--- src/rtl/alu_result_fifo_if.sv ---
// Handshake bundle between the ALU, the result FIFO and writeback.
// The slave side is the FIFO; the master side is producer plus consumer.
interface alu_result_fifo_if #(
    parameter int WIDTH = 4
);
    logic             in_valid;
    logic             in_ready;
    logic [4:0]       in_uc;
    logic [WIDTH-1:0] in_result;
    logic             in_n;
    logic             in_z;
    logic             in_c;
    logic             in_v;
    logic             out_valid;
    logic             out_ready;
    logic [WIDTH-1:0] out_result;
    logic [3:0]       out_nzcv;
    logic [4:0]       out_uc;

    modport master (
        output in_valid, in_uc, in_result,
        output in_n, in_z, in_c, in_v,
        output out_ready,
        input  in_ready, out_valid,
        input  out_result, out_nzcv, out_uc
    );

    modport slave (
        input  in_valid, in_uc, in_result,
        input  in_n, in_z, in_c, in_v,
        input  out_ready,
        output in_ready, out_valid,
        output out_result, out_nzcv, out_uc
    );
endinterface

--- src/rtl/alu_result_fifo.sv ---
// ALU result/flag FIFO feeding writeback; also owns the NZCV register
// and the sticky overflow / illegal-op-code bits.
module alu_result_fifo #(
    parameter int WIDTH = 4,
    parameter int DEPTH = 4
) (
    input  logic                   clk,
    input  logic                   rst,
    alu_result_fifo_if.slave       bus,
    input  logic                   clr_sticky,
    output logic [3:0]             nzcv,
    output logic                   v_sticky,
    output logic                   err_sticky,
    output logic [$clog2(DEPTH):0] count
);
    localparam int AW = $clog2(DEPTH);
    localparam int CW = AW + 1;
    localparam logic [CW-1:0] FULL = CW'(DEPTH);

    logic [WIDTH-1:0] r_res   [DEPTH];
    logic [3:0]       r_flags [DEPTH];
    logic [4:0]       r_uc    [DEPTH];
    logic [AW-1:0]    r_wr_ptr;
    logic [AW-1:0]    r_rd_ptr;
    logic [CW-1:0]    r_count;
    logic [3:0]       r_nzcv;
    logic             r_v_sticky;
    logic             r_err_sticky;

    logic             w_push;
    logic             w_pop;
    logic             w_legal;
    logic [3:0]       w_flags;

    // in_ready depends only on registered count, never on out_ready
    assign w_push  = bus.in_valid && (r_count != FULL);
    assign w_pop   = bus.out_ready && (r_count != '0);
    assign w_legal = bus.in_uc < 5'd5;
    assign w_flags = w_legal ?
                     {bus.in_n, bus.in_z, bus.in_c, bus.in_v} :
                     4'b0000;

    always_ff @(posedge clk or posedge rst) begin
        if (rst) begin
            for (int i = 0; i < DEPTH; i++) begin
                r_res[i]   <= '0;
                r_flags[i] <= '0;
                r_uc[i]    <= '0;
            end
        end else if (w_push) begin
            r_res[r_wr_ptr]   <= bus.in_result;
            r_flags[r_wr_ptr] <= w_flags;
            r_uc[r_wr_ptr]    <= bus.in_uc;
        end
    end

    always_ff @(posedge clk or posedge rst) begin
        if (rst) begin
            r_wr_ptr <= '0;
            r_rd_ptr <= '0;
            r_count  <= '0;
        end else begin
            if (w_push)
                r_wr_ptr <= r_wr_ptr + AW'(1);
            if (w_pop)
                r_rd_ptr <= r_rd_ptr + AW'(1);
            r_count <= r_count + CW'(w_push) - CW'(w_pop);
        end
    end

    // A set in the same cycle as a clear leaves the sticky bit at 1
    always_ff @(posedge clk or posedge rst) begin
        if (rst) begin
            r_nzcv       <= '0;
            r_v_sticky   <= 1'b0;
            r_err_sticky <= 1'b0;
        end else begin
            if (w_push && w_legal)
                r_nzcv <= w_flags;
            if (w_push && w_legal && bus.in_v)
                r_v_sticky <= 1'b1;
            else if (clr_sticky)
                r_v_sticky <= 1'b0;
            if (w_push && !w_legal)
                r_err_sticky <= 1'b1;
            else if (clr_sticky)
                r_err_sticky <= 1'b0;
        end
    end

    assign bus.in_ready   = (r_count != FULL);
    assign bus.out_valid  = (r_count != '0);
    assign bus.out_result = r_res[r_rd_ptr];
    assign bus.out_nzcv   = r_flags[r_rd_ptr];
    assign bus.out_uc     = r_uc[r_rd_ptr];
    assign nzcv           = r_nzcv;
    assign v_sticky       = r_v_sticky;
    assign err_sticky     = r_err_sticky;
    assign count          = r_count;
endmodule

--- src/flat_wrapper.sv ---
// flat-port wrapper written by rule: the top's interface ports become plain ports
module alu_result_fifo_flat 
#(
    parameter int WIDTH = 4,
    parameter int DEPTH = 4
)
  (clk, rst, clr_sticky, nzcv, v_sticky, err_sticky, count, bus_in_valid, bus_in_uc, bus_in_result, bus_in_n, bus_in_z, bus_in_c, bus_in_v, bus_out_ready, bus_in_ready, bus_out_valid, bus_out_result, bus_out_nzcv, bus_out_uc);
  alu_result_fifo_if #(.WIDTH(WIDTH)) bus_i ();
  input  logic clk;
  input  logic rst;
  input  logic clr_sticky;
  output logic [3:0] nzcv;
  output logic v_sticky;
  output logic err_sticky;
  output logic [$clog2(DEPTH):0] count;
  input wire logic [$bits(bus_i.in_valid)-1:0] bus_in_valid;
  input wire logic [$bits(bus_i.in_uc)-1:0] bus_in_uc;
  input wire logic [$bits(bus_i.in_result)-1:0] bus_in_result;
  input wire logic [$bits(bus_i.in_n)-1:0] bus_in_n;
  input wire logic [$bits(bus_i.in_z)-1:0] bus_in_z;
  input wire logic [$bits(bus_i.in_c)-1:0] bus_in_c;
  input wire logic [$bits(bus_i.in_v)-1:0] bus_in_v;
  input wire logic [$bits(bus_i.out_ready)-1:0] bus_out_ready;
  output wire logic [$bits(bus_i.in_ready)-1:0] bus_in_ready;
  output wire logic [$bits(bus_i.out_valid)-1:0] bus_out_valid;
  output wire logic [$bits(bus_i.out_result)-1:0] bus_out_result;
  output wire logic [$bits(bus_i.out_nzcv)-1:0] bus_out_nzcv;
  output wire logic [$bits(bus_i.out_uc)-1:0] bus_out_uc;
  assign bus_i.in_valid = bus_in_valid;
  assign bus_i.in_uc = bus_in_uc;
  assign bus_i.in_result = bus_in_result;
  assign bus_i.in_n = bus_in_n;
  assign bus_i.in_z = bus_in_z;
  assign bus_i.in_c = bus_in_c;
  assign bus_i.in_v = bus_in_v;
  assign bus_i.out_ready = bus_out_ready;
  assign bus_in_ready = bus_i.in_ready;
  assign bus_out_valid = bus_i.out_valid;
  assign bus_out_result = bus_i.out_result;
  assign bus_out_nzcv = bus_i.out_nzcv;
  assign bus_out_uc = bus_i.out_uc;
  alu_result_fifo #(.WIDTH(WIDTH), .DEPTH(DEPTH)) u_core (.clk(clk), .rst(rst), .bus(bus_i), .clr_sticky(clr_sticky), .nzcv(nzcv), .v_sticky(v_sticky), .err_sticky(err_sticky), .count(count));
endmodule
--- config.mk ---
export PLATFORM = ihp-sg13g2
export DESIGN_NAME = alu_result_fifo_flat
export DESIGN_NICKNAME = d
export VERILOG_FILES = /design/src/rtl/alu_result_fifo_if.sv /design/src/rtl/alu_result_fifo.sv /design/src/flat_wrapper.sv
export SDC_FILE = /design/constraint.sdc
export NUM_CORES = 1
export LEC_CHECK = 0
export BUFFER_PORTS_ARGS = -buffer_cell sg13g2_buf_2
export CORE_AREA = 24 24 125 128
export CTS_BUF_LIST = sg13g2_buf_2
export DETAILED_ROUTE_END_ITERATION = 8
export DIE_AREA = 0 0 149 152
export PLACE_DENSITY = 0.78
export SLEW_MARGIN = 30
export SYNTH_ARGS = -nofsm -noshare
export SYNTH_HDL_FRONTEND = slang
export SYNTH_SLANG_ARGS = --single-unit
--- constraint.sdc ---
create_clock -name clk -period 3.2 [get_ports clk]
set_input_delay 0.16 -clock clk [delete_from_list [all_inputs] [get_ports clk]]
set_output_delay 0.16 -clock clk [all_outputs]
set_load 0.02 [all_outputs]
==> impl_metrics.py, run 1 <==
metrics = {
    "final_layout": {
        "regArea_um2": 3184,
        "utilization": 0.6086,
        "drive_gt1_frac": 0.2330,
        "fin_nets": 284,
        "area_delta_synth_final_pct": 10.66,
        "multi_input_comb_area_um2": 1960,
        "antennaDiodeCount": 0,
        "nFillCells": 473,
        "fin_cells": 279,
    },
    "run_status": {
        "status": "finished, violations left",
        "violations": "fanout limit",
    },
    "worst_setup_path": {
        "worstPathMaxFanout": 8,
        "critPathSlowestCell": "buf_1",
        "max_stage_delay_ns": 0.42,
        "worstPathRequired_ns": 3.04,
        "end_kind": "output pin",
        "worstSetupStartpointType": "flop",
        "critPathBufInv": 2,
        "cp.arrival_ns": 1.60,
        "path_cells": "buf_1 -> mux4_1 -> buf_2",
        "path_delay_family": "buffers and inverters",
        "worstSetupPathType": "flop to output pin",
    },
    "synth": {
        "ys_ff_latch": 65,
        "synth_xor_area_frac": 0.01332,
        "synth.distinct_cells": 30,
        "syn_inst": 193,
        "ys_seq_area_frac": 0.5844,
        "synthFlopType": "dfrbpq_1",
        "post_synth.cell_area_avg_um2": 28.23,
        "synth_fp_nets": 211,
        "ys_warn_count": 1,
        "synth_compound_area_frac": 0.01897,
        "synth_comb_area_leader": "multiplexers",
        "synthMuxAreaShare": 0.2784,
        "synthesis.area_um2": 5449,
        "synth-simple-area-share": 0.04895,
    },
    "global_route": {
        "gr-total-overflow": 0,
        "grt_pass1_wl_mm": 13.61,
        "antenna_found_initial": 0,
        "track_usage": 0.05599,
        "grt_pass1_vias": 1898,
        "grt_max_degree": 17,
    },
    "floorplan": {
        "tapCellCount": 0,
        "start_util": 0.5500,
        "dieHeight_um": 152,
        "std_cell_rows": 26,
        "core-area_um2": 9907,
        "fp.dieArea_um2": 22650,
        "die-width_um": 149,
        "io_pins": 42,
    },
    "cts": {
        "insertion_delay_ns": 0.33,
        "clockRootBuffer": "buf_2",
        "clk_pin_slew_ns": 0.06,
        "h-tree-depth": 4,
        "cts_tree": "built",
        "ctsResizeCount": 0,
        "numClockSinks": 65,
        "cts_buffers": 17,
        "cts_buffer_depth": 2,
    },
    "timing": {
        "fin_crit_sh": 0.5504,
        "tightest_slew_ns": 0.4264,
        "finalCriticalPeriod_ns": 1.761,
        "rsz0062_at_grt": "no",
        "drv_fanout": 1,
        "fin_ws_ns": 1.439,
        "fin_setup_tns_ns": 0,
        "slew_violations": 0,
        "max_freq_ghz": 0.5678,
        "skew_ns": 0.01605,
        "finalSetupViolations": 0,
        "relSlewSlack": 0.8299,
        "finalHoldViolCount": 0,
    },
    "route": {
        "detail_route.wl_per_cell_um": 31.92,
        "first_pass_iters": 4,
        "drc": 0,
        "wirelength_mm": 8.907,
        "viasPerCell": 6.201,
        "ant_nets": 0,
        "drt_iter0_drc": 123,
        "vias": 1730,
    },
    "placed_design": {
        "place_inst": 239,
        "dp_hpwl_mm": 6.384,
        "gp_congestion": 0.4988,
        "numPortBuffers": 41,
        "pre_cts_ws_ns": 1.796,
    },
    "power_and_ir_drop": {
        "power_per_cell_area_nw_per_um2": 489.6,
        "ir_worst_vdd_v": 0.004907,
        "leakage_nw": 282.9,
    },
    "flow_run": {
        "max-cap-violations": 0,
    },
    "min_path": {
        "hp-class": "input port to flop",
    },
}
-- registers in the layout (all words and copies together), names as in the netlist --
name,cells
u_core.r_uc,20
u_core.r_flags,16
u_core.r_res,16
u_core.nzcv,4
u_core.count,3
u_core.r_rd_ptr,2
u_core.r_wr_ptr,2
u_core.err_sticky,1
u_core.v_sticky,1
-- Yosys cell counts, drive strengths merged, types with 2 or more instances --
library cell  instances  area [um^2]
nor2b                 3        27.22
mux2                 56         1022
nor2                  4        32.66
a22oi                 2        21.70
buf                  13        288.5
dfrbpq               65         3184
o21ai                 4        36.29
nand2                 5        39.92
a21oi                 3        32.66
nand2b                3        27.22
xor2                  2        29.03
and2                  6        54.43
nand3b                2        25.40
inv                   3        16.33
xnor2                 3        43.55
mux4                 13        495.3
-- worst reg2reg max path, stage delays in order (launching register included) --
cell and delay (ns):
dfrbpq_1 0.28, nor2_2 0.07, a21oi_2 0.12, nand3b_1 0.39, buf_1 0.27, mux2_1 0.17
-- metrics by stage --
step | cell area (um^2) | hold slack [ns] | total power, W
after detailed placement | 5663 | 0.2849 | 0.002663
final | 6029 | 0.05125 | 0.002952
after global placement | 5663 | 0.2816 | 0.002641
after floorplan | 5449 | 0.2412 | 0.002465
after global routing | 6029 | 0.002981 | 0.003105
after CTS | 5915 | 0.02015 | 0.002969
-- cells in the final DEF (no fill, tap or decap) --
cell | netlist | layout
inv_1 | 3 | 18
or3_2 | 1 | 1
nand2_2 | 1 | 1
a21oi_1 | 2 | 2
nand2_1 | 4 | 4
nor2_2 | 1 | 1
buf_2 | 2 | 58
nor3_1 | 1 | 1
mux2_1 | 53 | 53
xnor2_1 | 3 | 3
buf_1 | 3 | 18
nor2_1 | 3 | 3
a21o_1 | 1 | 1
and4_1 | 1 | 1
mux2_2 | 3 | 3
a22oi_1 | 2 | 2
o21ai_1 | 4 | 4
and3_1 | 1 | 1
nand2b_1 | 3 | 3
mux4_1 | 13 | 13
nand3_1 | 1 | 1
dlygate4sd3_1 | 0 | 8
nor2b_1 | 3 | 3
and2_1 | 6 | 6
dfrbpq_1 | 65 | 65
a21oi_2 | 1 | 1
xor2_1 | 2 | 2
nand3b_1 | 2 | 2
-- cell families after synthesis --
| group | count (synthesis) |
|---|---|
| multiplexers | 69 |
| flip-flops | 65 |
| AND/OR/NAND/NOR | 28 |
| buffers and inverters | 16 |
| AO/OA/AOI/OAI | 10 |
| XOR/XNOR | 5 |
-- power breakdown --
group	internal [W]	switching, W
Sequential	0.00157	0.000158
Clock	0.000117	0.000193
Combinational	0.000548	0.000362
-- metal layers --
| layer | track usage | routed length (um) |
|---|---|---|
| Metal2 | 0.1474 | 5296 |
| Metal3 | 0.08280 | 3541 |
| Metal4 | 0 | 68 |
| Metal5 | 0 | 0 |
-- path summary, 6_finish.rpt --
check / from / slack (ns) / cells past startpoint / to
worst min-delay path: bus_in_result[2] / 0.05 / 2 / u_core.r_res[10]
worst max-delay path: u_core.r_rd_ptr[0] / 1.44 / 3 / bus_out_uc[1]
worst min register to register: u_core.err_sticky / 0.30 / 2 / u_core.err_sticky
min in group asynchronous: rst / 0.10 / 2 / u_core.count[2]
worst max register to register: u_core.count[1] / 1.78 / 5 / u_core.r_res[6]
max in group asynchronous: rst / 2.36 / 5 / u_core.r_res[2]
-- cell type report --
| class | instances | area share |
|---|---|---|
| clock buffers | 17 | 0.02558 |
| clock inverters | 15 | 0.01354 |
| multi-input cells | 112 | 0.3250 |
| flip-flops and latches | 65 | 0.5281 |
| inverters | 3 | 0.002708 |
| repair buffers | 67 | 0.1050 |
-- timing repair --
action | CTS | global route
setup buffers | 0 | 0
endpoints found under the hold margin | 1 | 10
hold buffers | 1 | 7
(Power assumes the default switching activity.)
==> run 2, diff against run 1 <==
Clock period 3.2 ns to 1.8 ns, I/O delays scaled along.
==> run 2 against run 1 <==
  * The run still ends with fanout limit unresolved
  * Die area did not move
  * First-iteration DRC count fell by 24%
  * Critical path depth did not move
  * Clock-buffer cell count did not move
  * Hold slack improved by 0.018 ns
  * Sequential share of layout area fell by 1.3 points
  * Via count rose by 5.5%
  * Core utilization rose by 1.6 points
==> impl_metrics.py, run 2 (same netlist as run 1, synthesis figures left out) <==
metrics = {
    "timing": {
        "skew_ns": 0.01134,
        "fin_setup_tns_ns": 0,
        "slew_violations": 0,
        "rsz0062_at_grt": "no",
        "finalSetupViolations": 0,
        "fin_crit_sh": 0.8038,
        "tightest_slew_ns": 0.3279,
        "finalCriticalPeriod_ns": 1.447,
        "hold_slack_ns": 0.06900,
        "drv_fanout": 1,
        "finalHoldViolCount": 0,
        "relSlewSlack": 0.8692,
        "max_freq_ghz": 0.6912,
    },
    "placed_design": {
        "gp_congestion": 0.4967,
        "placed_area_um2": 5706,
        "numPortBuffers": 41,
        "dp_hpwl_mm": 6.554,
        "place_inst": 244,
    },
    "route": {
        "drc": 0,
        "wl_metal4_um": 393,
        "drt_iter0_drc": 93,
        "first_pass_iters": 4,
        "top_layer_used": "Metal4",
        "vias": 1825,
        "wirelength_mm": 8.966,
        "wl_metal2_mm": 5.024,
        "viasPerCell": 6.271,
        "ant_nets": 0,
        "metal3_length_mm": 3.547,
        "detail_route.wl_per_cell_um": 30.81,
    },
    "worst_setup_path": {
        "path_cells": "buf_4 -> mux4_1 -> buf_2",
        "critical_path.endpoint": "bus_out_nzcv[3]",
        "crit_cells": 3,
        "worstSetupPathType": "flop to output pin",
        "worstSetupStartpointType": "flop",
        "rr_startpoint": "u_core.count[1]",
        "startpoint": "u_core.r_rd_ptr[0]",
        "r2r_slack_ns": 0.52,
        "end_kind": "output pin",
        "worstPathMaxFanout": 8,
        "path_delay_family": "flip-flops",
        "worstPathRequired_ns": 1.71,
        "critPathSlowestCell": "dfrbpq_1",
        "worst-r2r-cell-count": 5,
        "max_stage_delay_ns": 0.40,
        "worstReg2RegEnd": "u_core.r_flags[1]",
        "critPathBufInv": 2,
        "cp.arrival_ns": 1.36,
    },
    "final_layout": {
        "antennaDiodeCount": 0,
        "largest_register": "u_core.r_uc",
        "final_cell_mix": "65 x dfrbpq_1, 58 x buf_2, 53 x mux2_1",
        "area_delta_synth_final_pct": 13.55,
        "largest_register_ff_count": 20,
        "nFillCells": 464,
        "final_area_um2": 6187,
        "utilization": 0.6245,
        "drive_gt1_frac": 0.2268,
        "fin_nets": 296,
        "fin_cells": 291,
        "reg_top3": "u_core.r_uc x20, u_core.r_flags x16, u_core.r_res x16",
        "layout_commonest_cell": "dfrbpq_1",
    },
    "cts": {
        "numClockSinks": 65,
        "clockRootBuffer": "buf_2",
        "h-tree-depth": 4,
        "insertion_delay_ns": 0.32,
        "post-cts-setup-buffers": 0,
        "cts_buffers": 17,
        "clk_pin_slew_ns": 0.06,
        "cts_tree": "built",
        "cts_buffer_depth": 2,
    },
    "run_status": {
        "status": "finished, violations left",
        "violations": "fanout limit",
    },
    "global_route": {
        "gr-total-overflow": 0,
        "track_usage": 0.05722,
        "grt_pass1_wl_mm": 13.98,
        "grt_max_degree": 17,
        "antenna_found_initial": 0,
        "grt_pass1_vias": 2063,
    },
    "power_and_ir_drop": {
        "ir_worst_vdd_v": 0.006622,
        "power_per_cell_area_nw_per_um2": 850.9,
        "leakage_nw": 277.0,
    },
    "floorplan": {
        "core-area_um2": 9907,
        "dieHeight_um": 152,
        "start_util": 0.5500,
        "tapCellCount": 0,
        "io_pins": 42,
        "std_cell_rows": 26,
        "die-width_um": 149,
        "fp.dieArea_um2": 22650,
    },
    "min_path": {
        "hp-class": "input port to async pin",
    },
    "flow_run": {
        "max-cap-violations": 0,
    },
}
-- run 2: cell count changes in the layout (fill, tap and decap cells not counted) --
cell	delta
dlygate4sd3_1	+7
buf_1	+4
buf_4	+1
-- run 2: worst min path at each step --
stage               slack [ns]  cells past startpoint           from                 end
floorplan                 0.17                      1     clr_sticky   u_core.err_sticky
global placement          0.24                      2     clr_sticky   u_core.err_sticky
detailed placement        0.25                      2     clr_sticky   u_core.err_sticky
CTS                      0.006                      3  bus_out_ready  u_core.r_rd_ptr[1]
global route              0.03                      2            rst     u_core.count[2]
finish                    0.07                      2            rst     u_core.count[2]
-- run 2: what timing repair did --
action                                 in CTS  in global routing
hold buffers                               14                  1
gates resized for setup                     0                  0
endpoints found under the hold margin      40                  2
-- run 2: final cells by class --
cell class              instances  area [um^2]  area share
repair buffers                 79        791.1      0.1279
clock buffers                  17        154.2     0.02493
clock inverters                15        81.65     0.01320
flip-flops and latches         65         3184      0.5147
multi-input cells             112         1960      0.3167
inverters                       3        16.33    0.002639
-- run 2: through the flow --
stage | power, W | setup slack [ns]
after floorplan | 0.004382 | 0.3645
after global placement | 0.004714 | 0.5560
after detailed placement | 0.004751 | 0.5200
after CTS | 0.005306 | 0.3135
after global routing | 0.005530 | 0.2243
final | 0.005265 | 0.3532
-- run 2: power breakdown --
group	internal, W	total, W	switching (W)
clock network	0.000208	0.000547	0.000339
registers	0.00280	0.00308	0.000280
logic	0.000992	0.00164	0.000649
-- run 2: layer usage --
| metal | vias to the layer above | track usage |
|---|---|---|
| Metal2 | 859 | 0.1458 |
| Metal1 | 940 | - |
| Metal5 | - | 0 |
| Metal4 | 0 | 0.008890 |
| Metal3 | 26 | 0.08138 |
==> run 3, diff against run 2 <==
Settings changed: ABC_AREA set to 1, CORE_AREA 24 24 125 128 to 24 24 128 131, DIE_AREA 0 0 149 152 to 0 0 152 155.
Clock period 1.8 ns to 1.3 ns, I/O delays scaled along.
==> run 3 against run 2 <==
  * The flow still finishes with violations (fanout limit)
  * Combinational power grew 59%
  * Flip-flop and latch count is the same
  * First-iteration DRC count grew 44%
  * Synthesized area grew 2.4%
  * Via count grew 36%
  * Total power grew 45%
  * Register-to-register slack lost 0.41 ns
  * Clock-buffer cell count is the same
  * Synthesized cell count grew 61%
  * Hold slack lost 0.024 ns
  * Setup slack lost 0.24 ns
  * Largest power group unchanged
==> impl_metrics.py, run 3 <==
metrics = {
    "run_status": {
        "status": "finished, violations left",
        "violations": "fanout limit",
    },
    "route": {
        "viasPerCell": 5.820,
        "drt_iter0_drc": 134,
        "ant_nets": 0,
        "vias": 2491,
        "detail_route.wl_per_cell_um": 24.16,
        "wirelength_mm": 10.34,
        "drc": 0,
        "first_pass_iters": 4,
    },
    "worst_setup_path": {
        "max_stage_delay_ns": 0.21,
        "worstPathMaxFanout": 8,
        "cp.arrival_ns": 1.13,
        "worstReg2RegEnd": "u_core.r_res[11]",
        "critPathSlowestCell": "dfrbpq_1",
        "end_kind": "output pin",
        "r2r_slack_ns": 0.11,
        "path_cells": "buf_4 -> buf_4 -> a21oi_1 -> a22oi_1 -> buf_2",
        "crit_top_cell": "buf_4",
        "worstSetupStartpointType": "flop",
        "rr_startpoint": "u_core.count[0]",
        "worst-r2r-cell-count": 8,
        "worstPathRequired_ns": 1.24,
        "worstSetupPathType": "flop to output pin",
    },
    "cts": {
        "h-tree-depth": 4,
        "cts_tree": "built",
        "clockRootBuffer": "buf_2",
        "clk_pin_slew_ns": 0.06,
        "cts_buffers": 17,
        "insertion_delay_ns": 0.32,
        "cts_buffer_depth": 2,
        "numClockSinks": 65,
    },
    "placed_design": {
        "gp_congestion": 0.5095,
        "numPortBuffers": 41,
        "place_inst": 371,
        "dp_hpwl_mm": 7.563,
    },
    "power_and_ir_drop": {
        "p_seq_frac": 0.559,
        "switching_power_w": 0.002330,
        "comb_power_share": 0.341,
        "leakage_nw": 282.8,
        "internal_power_w": 0.005327,
        "ir_worst_vdd_v": 0.01041,
        "clockPowerShare": 0.100,
        "p_sw_frac": 0.3043,
        "power_per_cell_area_nw_per_um2": 1146,
    },
    "global_route": {
        "grt_pass1_wl_mm": 16.52,
        "gr-total-overflow": 0,
        "track_usage": 0.06152,
        "antenna_found_initial": 0,
        "grt_max_degree": 17,
        "grt_pass1_vias": 2618,
    },
    "final_layout": {
        "largest_register_ff_count": 20,
        "utilization": 0.6315,
        "layout_commonest_cell": "buf_2",
        "multi_input_comb_area_um2": 2090,
        "antennaDiodeCount": 0,
        "reg_top3": "u_core.r_uc x20, u_core.r_flags x16, u_core.r_res x16",
        "final_cell_mix": "71 x buf_2, 64 x dfrbpq_1, 51 x a21oi_1",
        "area_delta_synth_final_pct": 19.81,
        "largest_register": "u_core.r_uc",
        "fin_cells": 428,
        "fin_nets": 433,
        "regArea_um2": 3186,
        "drive_gt1_frac": 0.2874,
        "nFillCells": 548,
    },
    "timing": {
        "relSlewSlack": 0.9076,
        "finalCriticalPeriod_ns": 1.191,
        "slew_violations": 0,
        "skew_ns": 0.006674,
        "finalHoldViolCount": 0,
        "fin_crit_sh": 0.9165,
        "finalSetupViolations": 0,
        "rsz0062_at_grt": "yes",
        "drv_fanout": 1,
        "max_freq_ghz": 0.8393,
        "hold_slack_ns": 0.04506,
        "tightest_slew_ns": 0.2317,
        "fin_setup_tns_ns": 0,
    },
    "floorplan": {
        "start_util": 0.5271,
        "std_cell_rows": 27,
        "io_pins": 42,
        "core-area_um2": 10580,
        "dieHeight_um": 155,
        "die-width_um": 152,
        "fp.dieArea_um2": 23560,
        "tapCellCount": 0,
    },
    "synth": {
        "syn_inst": 310,
        "post_synth.cell_area_avg_um2": 17.99,
        "synth_fp_nets": 328,
        "synth_common_cells": "65 x dfrbpq_1, 51 x a21oi_1, 43 x nand2_1, 32 x nor2_1, 22 x inv_1",
        "synth.top_cell.area_share": 0.5710,
        "ys_seq_area_frac": 0.5710,
        "ys_ff_latch": 65,
        "synthFlopType": "dfrbpq_1",
        "yosysMostFrequentCell": "dfrbpq_1",
        "synthesis.area_um2": 5577,
        "synth.distinct_cells": 23,
        "synth_largest_area_cell": "dfrbpq_1",
        "ys_top_cells_by_area": "dfrbpq_1 57%, a21oi_1 8.3%, nand2_1 5.6%, a21oi_2 4.7%, nor2_1 4.2%",
        "ys_warn_count": 1,
    },
    "min_path": {
        "min_to": "u_core.nzcv[2]",
        "hp-class": "input port to flop",
        "hold_depth": 4,
        "hp-start": "bus_in_z",
    },
    "flow_run": {
        "max-cap-violations": 0,
    },
}
==> run 3: cells by family (layout without fill, tap and decap cells) <==
family	after synthesis	after routing	synth area share
mux	12	12	0.04002
xor+xnor	7	7	0.01822
compound gates	87	87	0.1632
simple gates	102	102	0.1532
flops	65	65	0.5710
buf+inv	37	155	0.05433
==> run 3: worst max-delay path: cells and delay by family, from the launching register on <==
kind                   cells  cell delay (ns)
buffers and inverters      3             0.39
AOI/OAI and AO/OA          2             0.20
DFF                        1             0.21
==> run 3: what timing repair did <==
action,CTS,global route
resized for setup,3,11
endpoints found under the hold margin,29,10
pin swaps,0,3
endpoints found under the setup margin,7,31
hold buffers,11,4
setup buffers,0,10
==> run 3: per-layer routing <==
layer	part of all wire	GRT usage	wire length, um	vias to the layer above
Metal1	-	-	-	1308
Metal2	0.52	0.1489	5367	1144
Metal3	0.46	0.1022	4801	39
Metal4	0.017	0.0005832	171	0
Metal5	0	0	0	-
==> run 3: worst max-delay path by stage <==
stage	from	end	depth (start not counted)	slack, ns
after floorplan	u_core.count[0]	u_core.r_flags[11]	7	0.18
after global placement	u_core.count[1]	u_core.r_res[6]	7	0.17
after detailed placement	u_core.count[1]	u_core.r_res[4]	7	0.12
after CTS	u_core.r_rd_ptr[0]	bus_out_uc[3]	5	0.003
after global routing	u_core.r_rd_ptr[0]	bus_out_nzcv[0]	5	-0.004
final	u_core.r_rd_ptr[0]	bus_out_nzcv[0]	5	0.11
==> run 3: cell type report <==
class / instances / area share
Clock buffer: 17 / 0.02308
Clock inverter: 15 / 0.01222
Inverter: 22 / 0.01873
Multi-Input combinational cell: 208 / 0.3128
Sequential cell: 65 / 0.4768
Timing Repair Buffer: 101 / 0.1564
==> run 3: power groups by stage <==
stage                     clock network (W)  registers [W]  logic (W)
after floorplan                           0        0.00426    0.00171
after global placement                    0        0.00429    0.00243
after detailed placement                  0        0.00432    0.00250
after CTS                          0.000780        0.00428    0.00254
after global routing               0.000868        0.00436    0.00291
final                              0.000765        0.00428    0.00261
==> run 3: through the flow <==
stage,total power (W),area (um^2),setup WS [ns]
2_1_floorplan,0.005966,5579,0.1839
3_3_place_gp,0.006717,6075,0.1703
3_5_place_dp,0.006814,6075,0.1165
4_1_cts,0.007597,6496,0.003426
5_1_grt,0.008136,6682,-0.004011
6_report,0.007657,6682,0.1086
